--- config.mk ---
export PLATFORM = ihp-sg13g2
export DESIGN_NAME = alu_cmd_sequencer
export DESIGN_NICKNAME = d
export VERILOG_FILES = /design/src/rtl/alu_pkg.sv /design/src/rtl/alu_cmd_fifo.sv /design/src/rtl/alu_cmd_sequencer.sv
export SDC_FILE = /design/constraint.sdc
export NUM_CORES = 1
export LEC_CHECK = 0
export BUFFER_PORTS_ARGS = -buffer_cell sg13g2_buf_2
export CAP_MARGIN = 20
export CORE_MARGIN = 20
export CORE_UTILIZATION = 41
export CTS_BUF_LIST = sg13g2_buf_16
export DETAILED_ROUTE_END_ITERATION = 12
export GPL_TIMING_DRIVEN = 1
export SLEW_MARGIN = 20
export SYNTH_ARGS = -nofsm -noshare
export SYNTH_HDL_FRONTEND = slang
export SYNTH_SLANG_ARGS = --single-unit
--- constraint.sdc ---
create_clock -name clk -period 1.3 [get_ports clk]
set_input_delay 0.195 -clock clk [delete_from_list [all_inputs] [get_ports clk]]
set_output_delay 0.195 -clock clk [all_outputs]
set_load 0.05 [all_outputs]
--- src/rtl/alu_pkg.sv ---
// Shared definitions for the ALU command sequencer: opcodes, FSM encoding and the
// command-word layout pushed through the command FIFO.
package alu_pkg;

    localparam int OP_W   = 4;
    localparam int DATA_W = 4;
    localparam int RES_W  = 8;
    localparam int CMD_W  = OP_W + 2 * DATA_W;

    // bit3 selects the arithmetic group, bits[2:0] the operation within it
    typedef enum logic [OP_W-1:0] {
        OP_AND    = 4'b0000, OP_OR,  OP_XOR, OP_NAND, OP_NOR, OP_XNOR, OP_NOT, OP_REDAND,
        OP_ADD    = 4'b1000, OP_SUB, OP_MUL, OP_DIV,  OP_MOD, OP_INC,  OP_SHR, OP_SHL
    } alu_op_t;

    typedef enum logic [1:0] {
        ST_IDLE,
        ST_ISSUE,
        ST_WAIT,
        ST_HOLD
    } seq_state_t;

    typedef struct packed {
        logic [OP_W-1:0]   sel;
        logic [DATA_W-1:0] a;
        logic [DATA_W-1:0] b;
    } cmd_t;

    function automatic logic is_div_by_zero(input cmd_t c);
        return ((c.sel == OP_DIV) || (c.sel == OP_MOD)) && (c.b == '0);
    endfunction

endpackage

--- src/rtl/alu_cmd_fifo.sv ---
// Command FIFO for the ALU sequencer. Pushes are refused while full even if a pop
// happens on the same edge; the head word is readable combinationally.
module alu_cmd_fifo
    import alu_pkg::*;
#(
    parameter int DEPTH = 4
) (
    input  logic                     clk,
    input  logic                     rst,
    input  logic                     push_i,
    input  cmd_t                     din_i,
    input  logic                     pop_i,
    output cmd_t                     dout_o,
    output logic [$clog2(DEPTH):0]   count_o,
    output logic                     full_o,
    output logic                     empty_o
);

    localparam int PTR_W = $clog2(DEPTH);
    localparam int CNT_W = PTR_W + 1;

    cmd_t             mem [DEPTH];
    logic [PTR_W-1:0] wr_ptr_q;
    logic [PTR_W-1:0] rd_ptr_q;
    logic [CNT_W-1:0] count_q;
    logic             do_push;
    logic             do_pop;

    assign full_o  = (count_q == CNT_W'(DEPTH));
    assign empty_o = (count_q == '0);
    assign do_push = push_i && !full_o;
    assign do_pop  = pop_i && !empty_o;

    always_ff @(posedge clk) begin
        if (do_push) begin
            mem[wr_ptr_q] <= din_i;
        end
    end

    // Pointers wrap naturally because DEPTH is a power of two.
    always_ff @(posedge clk or posedge rst) begin
        if (rst) begin
            wr_ptr_q <= '0;
            rd_ptr_q <= '0;
            count_q  <= '0;
        end else begin
            if (do_push) wr_ptr_q <= wr_ptr_q + PTR_W'(1);
            if (do_pop)  rd_ptr_q <= rd_ptr_q + PTR_W'(1);
            case ({do_push, do_pop})
                2'b10:   count_q <= count_q + CNT_W'(1);
                2'b01:   count_q <= count_q - CNT_W'(1);
                default: ;
            endcase
        end
    end

    // The sequencer loads the head on the same edge it pops, so the read is unregistered.
    assign dout_o  = mem[rd_ptr_q];
    assign count_o = count_q;

endmodule

--- src/rtl/alu_cmd_sequencer.sv ---
// Issues queued commands to an external registered ALU and holds each result for the consumer.
// Define ALU_DIV_GUARD_EN to short-circuit divide/modulo by zero with res_data=8'hFF, res_err=1.
module alu_cmd_sequencer
    import alu_pkg::*;
#(
    parameter int DEPTH = 4
) (
    input  logic                   clk,
    input  logic                   rst,
    input  logic                   cmd_valid,
    output logic                   cmd_ready,
    input  logic [3:0]             cmd_a,
    input  logic [3:0]             cmd_b,
    input  logic [3:0]             cmd_sel,
    output logic [3:0]             alu_a,
    output logic [3:0]             alu_b,
    output logic [3:0]             alu_sel,
    input  logic [7:0]             alu_y,
    output logic                   res_valid,
    input  logic                   res_ready,
    output logic [7:0]             res_data,
    output logic                   res_err,
    output logic [$clog2(DEPTH):0] count
);

    seq_state_t  state_q;
    logic [3:0]  alu_a_q;
    logic [3:0]  alu_b_q;
    logic [3:0]  alu_sel_q;
    logic [7:0]  res_data_q;
    logic        res_valid_q;
    cmd_t        cmd_word;
    cmd_t        head;
    logic        fifo_full;
    logic        fifo_empty;
    logic        pop;
    logic        guard_hit;

    assign cmd_word = {cmd_sel, cmd_a, cmd_b};

    alu_cmd_fifo #(.DEPTH(DEPTH)) u_fifo (
        .clk     (clk),
        .rst     (rst),
        .push_i  (cmd_valid),
        .din_i   (cmd_word),
        .pop_i   (pop),
        .dout_o  (head),
        .count_o (count),
        .full_o  (fifo_full),
        .empty_o (fifo_empty)
    );

    assign cmd_ready = !fifo_full;
    assign pop = !fifo_empty &&
                 ((state_q == ST_IDLE) || ((state_q == ST_HOLD) && res_ready));

`ifdef ALU_DIV_GUARD_EN
    logic res_err_q;
    assign guard_hit = is_div_by_zero(head);
    assign res_err   = res_err_q;
`else
    assign guard_hit = 1'b0;
    assign res_err   = 1'b0;
`endif

    always_ff @(posedge clk or posedge rst) begin
        if (rst) begin
            state_q     <= ST_IDLE;
            alu_a_q     <= '0;
            alu_b_q     <= '0;
            alu_sel_q   <= '0;
            res_data_q  <= '0;
            res_valid_q <= 1'b0;
`ifdef ALU_DIV_GUARD_EN
            res_err_q   <= 1'b0;
`endif
        end else begin
            case (state_q)
                ST_ISSUE: state_q <= ST_WAIT;
                ST_WAIT: begin
                    res_data_q  <= alu_y;
                    res_valid_q <= 1'b1;
                    state_q     <= ST_HOLD;
`ifdef ALU_DIV_GUARD_EN
                    res_err_q   <= 1'b0;
`endif
                end
                ST_HOLD: begin
                    if (res_ready) begin
                        res_valid_q <= 1'b0;
                        state_q     <= ST_IDLE;
                    end
                end
                default: ;
            endcase
            // A pop (from IDLE or an accepted HOLD) overrides the transitions above.
            if (pop) begin
                if (guard_hit) begin
                    res_data_q  <= 8'hFF;
                    res_valid_q <= 1'b1;
                    state_q     <= ST_HOLD;
`ifdef ALU_DIV_GUARD_EN
                    res_err_q   <= 1'b1;
`endif
                end else begin
                    alu_a_q   <= head.a;
                    alu_b_q   <= head.b;
                    alu_sel_q <= head.sel;
                    state_q   <= ST_ISSUE;
                end
            end
        end
    end

    assign alu_a     = alu_a_q;
    assign alu_b     = alu_b_q;
    assign alu_sel   = alu_sel_q;
    assign res_data  = res_data_q;
    assign res_valid = res_valid_q;

endmodule

==> Word level (Yosys, flattened, before mapping) <==
Memories as Yosys holds them, arrays and structs flattened. A register that Yosys moved wholly into a read port is not among the register bits.
Cells that the tools add are included.
{ "classes": {"addsub": 4, "n_eq_ne": 8, "mux": 8, "reduce_logical": 14} }
{ "ops": {"columns": ["cell", "count"], "rows": [
  ["2-bit equality test, second input constant", 3],
  ["2-bit case mux with 3 select lines", 1],
  ["3-bit case mux with 2 select lines", 1],
  ["2-bit by 1-bit adder with 2-bit output, second input constant", 2],
  ["2-bit by 1-bit equality test with 1-bit output, second input constant", 2],
  ["1-bit logical AND", 4],
  ["2-bit two-way mux", 2],
  ["2-bit AND reduction", 2],
  ["2-bit nonzero test", 2],
  ["4-bit nonzero test", 1],
  ["3-bit by 1-bit adder with 3-bit output, second input constant", 1],
  ["3-bit equality test, second input constant", 1],
  ["3-bit logical NOT", 1],
  ["1-bit two-way mux", 3],
  ["3-bit by 2-bit != test with 1-bit output, second input constant", 1],
  ["3-bit by 1-bit subtractor with 3-bit output, second input constant", 1],
  ["1-bit logical NOT", 2],
  ["2-bit logical NOT", 1],
  ["2-bit != test, second input constant", 1],
  ["1-bit case mux with 2 select lines", 1],
  ["1-bit logical OR", 1]
]} }
{ "totals": {"reg_bits": 18, "ramBits": 48, "inputBits": 24, "output_inout_bits": 26, "word_cells": 41, "mem_count": 1} }
{ "mem_list": {"columns": ["memory", "words", "width", "rd", "rd_ports_with_merged_regs", "write_ports", "line_no", "source"], "rows": [
  ["u_fifo.mem", 4, 12, 1, 1, 1, "alu_cmd_fifo.sv:22", "cmd_t mem [DEPTH];"]
]} }

==> Longest topological paths before layout <==
Gate-level depths: netlist of run 1.
{ "depth": {"word_depth": 7, "mapped_depth": 5, "ltp_nobuf": 4} }

==> By module <==
A second synthesis of run 1 with hierarchy kept.
{ "unflattened": {"cells_unflattened": 266, "area_unflattened_um2": 6686.1} }
{ "by_module_without_submodules": {"columns": ["mod", "instances", "cells_per_inst", "area_per_inst_um2", "seq_area_each_um2"], "rows": [
  ["alu_cmd_fifo", 1, 165, 4632.2, 2694.4],
  ["alu_cmd_sequencer", 1, 101, 2053.9, 1126.7]
]} }

==> Worst setup path before layout of run 1 <==
OpenSTA, ideal clock, no wires.
{ "synth_path": {"path_kind": "register -> register", "start": "reg u_fifo.count_q[1] (netlist: u_fifo.count_o[1])", "end": "mem u_fifo.mem[3][10] (netlist bit)", "t_arrival_ps": 1063, "required_ps": 1178, "path_slack_ps": 116, "path_stages_with_launch": 6, "n_path_buf": 1, "synth_period_minus_slack_ps": 1184, "cell_sequence": "dfrbpq_1 -> nor2_2 -> a21oi_2 -> and3_1 -> buf_4 -> mux2_1"} }
{ "synth_via": {"elab_chain_len": 5} }
{ "synth_lines": {"columns": ["element", "line_no", "source"], "rows": [
  ["start, declared", "alu_cmd_fifo.sv:25", "logic [CNT_W-1:0] count_q;"],
  ["start signal, assigned", "alu_cmd_fifo.sv:50", "2'b10: count_q <= count_q + CNT_W'(1);"],
  ["start signal, assigned", "alu_cmd_fifo.sv:51", "2'b01: count_q <= count_q - CNT_W'(1);"],
  ["3-bit equality test", "alu_cmd_fifo.sv:29", "assign full_o = (count_q == CNT_W'(DEPTH));"],
  ["1-bit logical NOT", "alu_cmd_fifo.sv:31", "assign do_push = push_i && !full_o;"],
  ["1-bit logical AND", "alu_cmd_fifo.sv:31", null],
  ["1-bit two-way mux", "alu_cmd_fifo.sv:35", "if (do_push) begin"],
  ["1-bit two-way mux (implied by the code)", "alu_cmd_fifo.sv:36", "mem[wr_ptr_q] <= din_i;"],
  ["end, declared", "alu_cmd_fifo.sv:22", null]
]} }
No other way between the ends.

==> Worst setup path in the final report of run 1 <==
{ "layout_path": {"start": "reg u_fifo.count_q[1] (netlist: u_fifo.count_o[1])", "end": "mem u_fifo.mem[1][2] (netlist bit)"} }
The elaborated chain is that of the path after synthesis.

==> results.toml, run 1 <==
[clocking]
ctsHtreeMaxLevel = 4
cts_root_buf = "buf_16"
clkTransAtPathRegs_ps = 20
cts.sinks = 78
cts.path.max_buffers = 2
postCtsSetupBuffers = 0
cts_made_buffers = 17
holdBufCountCts = 0
clock_latency_ps = 210
cts_tree = "done"
post_cts_resize_count = 0

[status]
status = "finished, violations left"
violations = "max-fanout violations"

[setup_path]
arrival_ps = 1200
rr_startpoint = "u_fifo.count_o[1]"
r2r_setup_slack_ps = 190
worstSetupPathType = "flip-flop to flip-flop"
crit_slowest_cell = "dfrbpq_1"
startpoint_type = "flip-flop"
crit_buf_inv = 1
r2r_cells = 5
cp_cell_sequence = "nor2_2 -> a21oi_2 -> nand3b_1 -> buf_1 -> mux2_1"
worstPathMaxFanout = 8
startpoint = "u_fifo.count_o[1]"
cpPeakStageDelay_ps = 250
end_kind = "flip-flop"
worst_ep_required_time_ps = 1390
critical-path-top-delay-family = "flip-flops"
r2r-end = "u_fifo.mem[1][2]"

[die]
core_um2 = 14230
start_util_pct = 42.83
nWellTaps = 0
die_w_um = 161.9
row_count = 31
io_pins = 50
die_h_um = 161.9
dieArea_um2 = 26220

[global_route]
grt_pass1_wl_um = 14810
overflow = 0
use_metal4_pct = 0
grtUsagemetal3_pct = 8.846
grt_max_degree = 17
grtUsagemetal2_pct = 12.01
antenna_found_initial = 0
gr-max-usage-layer = "Metal2"
grt_pass1_vias = 2218
track_usage_pct = 5.128

[sta]
drv_fanout = 1
post-route-min-period_ps = 1111
timing.final.crit_share_pct = 85.44
fmax_ghz = 0.9003
hold_ws_ps = 181.3
setup_viol = 0
setup_tns_ps = 0
drv_slew = 0
relSlewSlack_pct = 88.77
hold_violations = 0
finalClockSkew_ps = 6.407
rsz0062_at_grt = "false"
tightest_slew_ps = 281.5

[placement]
io_buffers = 48
hpwl_um = 7217
post_dp_cell_area_um2 = 6946
dp_cells = 319
place_congestion = 0.5102

[pwr]
swShare_pct = 23.88
pwr-share-comb_pct = 27.9
power.internal_uw = 8558
seqPwrFrac_pct = 48.6
power.density_nw_per_um2 = 1455
ir_worst_vdd_mv = 33.58
clkPwrFrac_pct = 23.5
p_switching_uw = 2685
p_leak_uw = 0.4717

[route]
wirelength_um = 9321
drt-pass1-iter-count = 3
metal4WireLength_um = 38
avgRoutedWirePerCell_um = 27.58
via_per_inst = 5.547
drc = 0
wl_metal2_um = 4780
metal3WireLength_um = 4502
antenna_left = 0
via_count = 1875
first_iter_violations = 53

[synthesis]
yosysUniqueCellTypes = 27
synth_seq_cells = 78
yosysTopAreaCell = "dfrbpq_1"
ys_seq_area_share_pct = 62.70
synthCells = 215
avgSynthCellArea_um2 = 28.35
yosys_warnings = 1
synth_top_area_share_pct = 62.70
synth_area_um2 = 6095
synth.area.top_cells = "dfrbpq_1 63%, mux2_1 20%, mux4_1 7.5%"

[layout]
syn_to_final_growth_pct = 26.79
diodes = 0
fin_cells = 338
final_cell_mix = "78 x dfrbpq_1, 68 x mux2_1, 51 x buf_2"
design_area_um2 = 7728
nets = 362
drive_gt1_share_pct = 21.89
layout_commonest_cell = "dfrbpq_1"

[hold_path]
hold_class = "input pin to flip-flop"
holdPathStages = 2
hold_start = "alu_y[0]"
worstHoldEndpoint = "res_data[0]"

[run]
maxCapViolations = 0
## Yosys cell counts
cell and instances:
a21o_1 2, buf_1 3, and2_1 2, tielo 1
xnor2_1 3, and3_1 2, nand3b_1 2, mux2_1 68
nor2_2 1, xor2_1 2, a21oi_2 2, tiehi 1
nand2_1 5, or4_1 1, a221oi_1 1, nand3_1 2
nor2_1 4, nor2b_1 1, buf_2 1, nor3_1 2
buf_4 6, or2_1 1, a21oi_1 4, mux4_1 12
dfrbpq_1 78, o21ai_1 4, inv_1 4
## logic make-up (layout without fill, tap and decap cells)
logic type	after synthesis	in the layout	share of synthesized area, %
AOI/OAI and AO/OA	13	13	2.322
other	2	49	0.2382
buffers and inverters	14	90	2.292
xor gates and xnor gates	5	5	1.191
muxes	80	80	27.75
and+or+nand+nor	23	23	3.513
DFF	78	78	62.70
## how the worst max path moves through the flow
stage	end	slack (ps)	cells past startpoint
after floorplan	u_fifo.mem[3][10]	120	5
after global placement	u_fifo.mem[1][6]	190	6
after detailed placement	u_fifo.mem[1][2]	180	5
after CTS	u_fifo.mem[1][9]	160	5
after global routing	u_fifo.mem[1][10]	50	5
final	u_fifo.mem[1][2]	190	5
## through the flow
step	utilization, %	total power [uW]	worst slack (ps)
floorplan	-	7846	115.7
CTS	54.30	11360	164.4
finish	54.30	11240	189.3
detailed placement	48.81	8699	177.9
global route	54.30	11710	46.30
global placement	48.81	8639	189.2
## flip-flops by register name, summed over array words and instances (netlist names)
register         count
alu_sel              4
alu_a                4
u_fifo.rd_ptr_q      2
u_fifo.wr_ptr_q      2
u_fifo.count_o       3
res_valid            1
state_q              2
res_data             8
u_fifo.mem          48
alu_b                4
## power groups by stage
stage          registers [uW]  logic (uW)  clock network, uW
2_1_floorplan            5910        1940                  0
3_3_place_gp             5490        3150                  0
3_5_place_dp             5500        3200                  0
4_1_cts                  5490        3200               2680
5_1_grt                  5580        3370               2760
6_report                 5460        3140               2640
## worst register-to-register path, stage delays in order (launching register included)
cell and delay [ps]:
dfrbpq_1 250, nor2_2 70, a21oi_2 150, nand3b_1 140, buf_1 210, mux2_1 180
## per-layer routing
layer   vias up  share of wire (%)
Metal5        -                  0
Metal3        5                 48
Metal4        0               0.41
Metal1     1056                  -
Metal2      814                 51
## layout make-up
type | instances | area [um^2]
Fill cell | 713 | 6503
Sequential cell | 78 | 3821
Multi-Input combinational cell | 121 | 2119
Clock buffer | 17 | 771.1
Timing Repair Buffer | 67 | 627.8
Tie cell | 49 | 355.6
Inverter | 4 | 21.77
Clock inverter | 2 | 10.89
(Power assumes the default switching activity.)
==> run 2, diff against run 1 <==
--- a/config.mk
+++ b/config.mk
@@ -15,4 +15,5 @@
 export SLEW_MARGIN = 20
 export SYNTH_ARGS = -nofsm -noshare
 export SYNTH_HDL_FRONTEND = slang
+export SYNTH_HIERARCHICAL = 1
 export SYNTH_SLANG_ARGS = --single-unit
==> run 2 against run 1 <==
  * The run still ends with max-fanout violations unresolved
  * Setup slack worse by 36 ps
  * Largest cell class unchanged
  * Clock skew hardly changed
  * Synthesized area is 9.7% higher
  * Combinational power is 15% higher
  * Critical endpoint is now u_fifo/count_o[0]
  * Critical path depth is 2 higher
  * First-iteration DRC count is 57% higher
  * Sequential power hardly changed
  * Core utilization is 2.1 points lower
  * Highest routed layer unchanged
  * Clock-buffer cell count stayed put
  * Register-to-register slack worse by 40 ps
  * Hold slack worse by 2.3 ps
==> results.toml, run 2 <==
[clocking]
cts_made_buffers = 17
holdBufCountCts = 0
cts_root_buf = "buf_16"
cts_tree = "done"
cts.path.max_buffers = 2
post_cts_resize_count = 0
postCtsSetupBuffers = 0
clkTransAtPathRegs_ps = 20
ctsHtreeMaxLevel = 4
cts.sinks = 78
clock_latency_ps = 210

[route]
drt-pass1-iter-count = 4
avgRoutedWirePerCell_um = 26.02
via_per_inst = 5.660
wirelength_um = 10560
first_iter_violations = 83
antenna_left = 0
drc = 0
via_count = 2298

[sta]
tightest_slew_ps = 313.6
relSlewSlack_pct = 87.49
hold_ws_ps = 178.9
post-route-min-period_ps = 1147
hold_violations = 0
fmax_ghz = 0.8719
setup_viol = 0
setup_tns_ps = 0
drv_fanout = 1
finalClockSkew_ps = 6.236
timing.final.crit_share_pct = 88.23
rsz0062_at_grt = "false"
drv_slew = 0

[pwr]
p_leak_uw = 0.5378
clkPwrFrac_pct = 23.2
pwr-share-comb_pct = 30.5
power.density_nw_per_um2 = 1424
p_switching_uw = 3062
swShare_pct = 25.94
finalPower_uw = 11800
power.internal_uw = 8742
seqPwrFrac_pct = 46.3
ir_worst_vdd_mv = 14.36

[layout]
final_cell_mix = "75 x dfrbpq_1, 64 x mux2_1, 50 x buf_2"
largest_reg_flops = 48
fillers = 846
nets = 417
top_register = "u_fifo/mem"
diodes = 0
drive_gt1_share_pct = 20.44
layout_commonest_cell = "dfrbpq_1"
fin_cells = 406
syn_to_final_growth_pct = 23.96

[global_route]
grt_max_degree = 17
overflow = 0
grtUsagemetal2_pct = 12.79
gr-max-usage-layer = "Metal2"
use_metal4_pct = 0
grtUsagemetal3_pct = 8.904
antenna_found_initial = 0
track_usage_pct = 5.314
grt_pass1_wl_um = 16480
grt_pass1_vias = 2501

[setup_path]
end_kind = "flip-flop"
worstPathMaxFanout = 8
startpoint_type = "flip-flop"
r2r_cells = 7
arrival_ps = 1240
worstSetupPathType = "flip-flop to flip-flop"
worst_ep_required_time_ps = 1400

[synthesis]
synth.area.top_cells = "dfrbpq_1 57%, mux2_1 17%, mux4_1 6.8%"
synth.most_common_cell = "dfrbpq_1"
avgSynthCellArea_um2 = 25.14
synth_seq_cells = 78
synth_top_area_share_pct = 57.15
yosys_warnings = 4
synth_area_um2 = 6686
yosysTopAreaCell = "dfrbpq_1"
ys_seq_area_share_pct = 57.15
ys.flop_type = "dfrbpq_1"
yosysUniqueCellTypes = 34
synthTopCellsByCount = "78 x dfrbpq_1, 64 x mux2_1, 12 x mux4_1"
synthCells = 266

[die]
nWellTaps = 0
row_count = 33
io_pins = 50
die_w_um = 167.7
start_util_pct = 42.14
dieArea_um2 = 28120
core_um2 = 15870
die_h_um = 167.7

[status]
status = "finished, violations left"
violations = "max-fanout violations"

[placement]
io_buffers = 48
hpwl_um = 8100
place_congestion = 0.5057
dp_cells = 374

[hold_path]
holdPathStages = 2
hold_class = "input pin to flip-flop"

[run]
maxCapViolations = 0
==> run 2: per-layer routing <==
layer,wire length (um),part of all wire (%),up-vias
Metal1,-,-,1253
Metal2,5499,52,1033
Metal3,5001,47,12
Metal4,63,0.60,0
Metal5,0,0,-
==> run 2: cell type report <==
class,count,area [um^2],share of cell area (%)
inverters,10,54.43,0.6567
repair buffers,79,687.7,8.297
clock inverters,15,81.65,0.9851
tie cells,49,355.6,4.291
flip-flops and latches,78,3827,46.17
clock buffers,17,771.1,9.304
multi-input cells,158,2511,30.30
==> run 2: worst max-delay path, stage by stage (launching register included) <==
cell and delay [ps]:
dfrbpq_1 250, nand3_1 140, a21oi_2 110, buf_1 170, mux2_1 130, nor2_1 40, nor3_1 100, a21o_1 90
==> run 2: stage by stage <==
stage	worst slack [ps]	area (um^2)	utilization, %
finish	153.1	8288	52.24
global route	61.23	8288	52.24
CTS	139.2	8288	52.24
detailed placement	124.1	7435	46.86
global placement	141.0	7435	46.86
floorplan	-21.13	7069	-
==> run 2: power groups by stage <==
stage          combinational [uW]  clock, uW  sequential, uW
2_1_floorplan                2520          0            5930
3_3_place_gp                 3580          0            5500
3_5_place_dp                 3630          0            5520
4_1_cts                      3640       2780            5490
5_1_grt                      3870       2870            5590
6_report                     3600       2730            5470
==> run 2: final timing paths <==
| check | startpoint | endpoint | slack, ps |
|---|---|---|---|
| setup / recovery | state_q[1] | u_fifo/count_o[0] | 150 |
| hold / removal | alu_y[3] | res_data[3] | 180 |
| setup reg to reg | state_q[1] | u_fifo/count_o[0] | 150 |
| hold reg to reg | res_valid | res_valid | 290 |
| max in group asynchronous | rst | res_data[0] | 640 |
| min in group asynchronous | rst | u_fifo/rd_ptr_q[0] | 370 |
==> run 2: cell families (layout without fill, tap and decap cells) <==
logic type	after synthesis	in the layout	synth area share (%)
multiplexers	78	78	24.80
buffers and inverters	28	121	5.237
AND/OR/NAND/NOR	48	48	6.974
flip-flops	78	78	57.15
other	2	49	0.2171
AO/OA/AOI/OAI	28	28	4.749
XOR/XNOR	4	4	0.8684
==> run 3, diff against run 2 <==
--- a/config.mk
+++ b/config.mk
@@ -12,6 +12,7 @@
 export CTS_BUF_LIST = sg13g2_buf_16
 export DETAILED_ROUTE_END_ITERATION = 12
 export GPL_TIMING_DRIVEN = 1
+export SETUP_SLACK_MARGIN = 0.2
 export SLEW_MARGIN = 20
 export SYNTH_ARGS = -nofsm -noshare
 export SYNTH_HDL_FRONTEND = slang
==> run 3 against run 2 <==
  * The flow still finishes with violations (max-fanout violations)
  * Clock-buffer cell count did not move
  * Final area rose by 1.1%
  * Maximum frequency rose by 6.1%
  * Die area did not move
  * Hold slack improved by 2.2 ps
  * Core utilization rose by 0.58 points
  * Wire length rose by 3.9%
  * Register-to-register slack improved by 70 ps
  * Sequential power barely moved
  * Critical path type unchanged
  * Largest cell class unchanged
  * Largest power group unchanged
==> results.toml, run 3 (synthesis results as in run 2) <==
[status]
status = "finished, violations left"
violations = "max-fanout violations"

[setup_path]
crit_slowest_cell = "dfrbpq_1"
crit_buf_inv = 1
end_kind = "flip-flop"
startpoint_type = "flip-flop"
critical-path-top-delay-family = "simple AND/OR/NAND/NOR gates"
cpPeakStageDelay_ps = 230
cp_cell_sequence = "nand3_1 -> a21oi_2 -> buf_4 -> nand3b_1 -> xnor2_1"
worstPathMaxFanout = 8
worst_ep_required_time_ps = 1380
worstSetupPathType = "flip-flop to flip-flop"
arrival_ps = 1160

[run]
maxCapViolations = 0

[global_route]
overflow = 0
grt_max_degree = 17
track_usage_pct = 5.503
grt_pass1_wl_um = 16970
antenna_found_initial = 0
grt_pass1_vias = 2487

[hold_path]
hold_class = "input pin to flip-flop"

[pwr]
p_leak_uw = 0.5329
swShare_pct = 26.01
pwr-share-comb_pct = 31.4
seqPwrFrac_pct = 45.8
ir_worst_vdd_mv = 13.10
finalPower_uw = 11950
clkPwrFrac_pct = 22.9
power.internal_uw = 8843
p_switching_uw = 3109
power.density_nw_per_um2 = 1426

[die]
row_count = 33
dieArea_um2 = 28120
die_h_um = 167.7
nWellTaps = 0
start_util_pct = 42.14
die_w_um = 167.7
io_pins = 50
core_um2 = 15870

[sta]
timing.final.crit_share_pct = 83.12
tightest_slew_ps = 243.1
finalWorstSetupSlack_ps = 219.5
fmax_ghz = 0.9255
finalClockSkew_ps = 4.951
hold_violations = 0
setup_tns_ps = 0
drv_fanout = 1
relSlewSlack_pct = 90.30
rsz0062_at_grt = "true"
drv_slew = 0
setup_viol = 0
post-route-min-period_ps = 1080

[route]
drt-pass1-iter-count = 4
via_per_inst = 5.703
drc = 0
wl_metal2_um = 6099
wirelength_um = 10980
avgRoutedWirePerCell_um = 26.90
first_iter_violations = 83
metal4WireLength_um = 109
antenna_left = 0
metal3WireLength_um = 4764
via_count = 2327

[clocking]
cts_made_buffers = 17
clkTransAtPathRegs_ps = 20
cts.sinks = 78
cts.path.max_buffers = 2
ctsHtreeMaxLevel = 4
clock_latency_ps = 210
cts_tree = "done"
cts_root_buf = "buf_16"

[layout]
drive_gt1_share_pct = 23.53
largest_reg_flops = 48
syn_to_final_growth_pct = 25.35
diodes = 0
top_register = "u_fifo/mem"
utilization_pct = 52.82
nets = 419
layout_commonest_cell = "dfrbpq_1"
final_cell_mix = "75 x dfrbpq_1, 64 x mux2_1, 56 x buf_2"

[placement]
hpwl_um = 8002
pre_cts_ws_ps = 150.4
place_congestion = 0.4983
io_buffers = 48
run 3: changes by cell type in the layout (fill, tap and decap cells not counted), sizes merged:
cell | before | now
buf | 96 | 98
run 3: worst paths after layout:
check                           start                 end  slack (ps)  depth (start not counted)
setup / recovery           state_q[1]  u_fifo/rd_ptr_q[1]         220                          5
hold / removal               alu_y[3]         res_data[3]         180                          2
setup reg to reg           state_q[1]  u_fifo/rd_ptr_q[1]         220                          5
max in group asynchronous         rst            alu_b[2]         690                          3
min in group asynchronous         rst           res_valid         290                          2
hold reg to reg             res_valid           res_valid         300                          2
run 3: what timing repair did:
action                                  4_1_cts  5_1_grt
setup buffers                                 3        5
pin swaps                                     3        4
endpoints found under the setup margin       21       35
hold buffers                                  0        0
resized for setup                             2        9
run 3: area by class of cell:
cell class / count / area, um^2
repair buffers: 81 / 767.5
fillers: 836 / 7486
clock inverters: 15 / 81.65
flip-flops and latches: 78 / 3827
clock buffers: 17 / 771.1
inverters: 10 / 54.43
tie cells: 49 / 355.6
multi-input cells: 158 / 2524
run 3: per-layer routing:
metal   GRT usage (%)  part of all wire [%]
Metal4              0                  0.99
Metal2          14.48                    56
Metal5              0                 0.027
Metal3          8.277                    43
run 3: per-stage QoR:
stage | hold slack, ps | cell area [um^2] | std cells
after CTS | 160.2 | 8305 | 403
after floorplan | 277.7 | 7069 | 313
after detailed placement | 295.8 | 7419 | 368
final | 181.1 | 8381 | 408
after global routing | 164.2 | 8381 | 408
after global placement | 278.5 | 7419 | 368
run 3: power by group through the flow:
stage,Sequential (uW),Combinational (uW),Clock [uW]
floorplan,5930,2520,0
global placement,5480,3590,0
detailed placement,5500,3640,0
CTS,5490,3690,2770
global route,5590,4010,2860
finish,5470,3750,2730
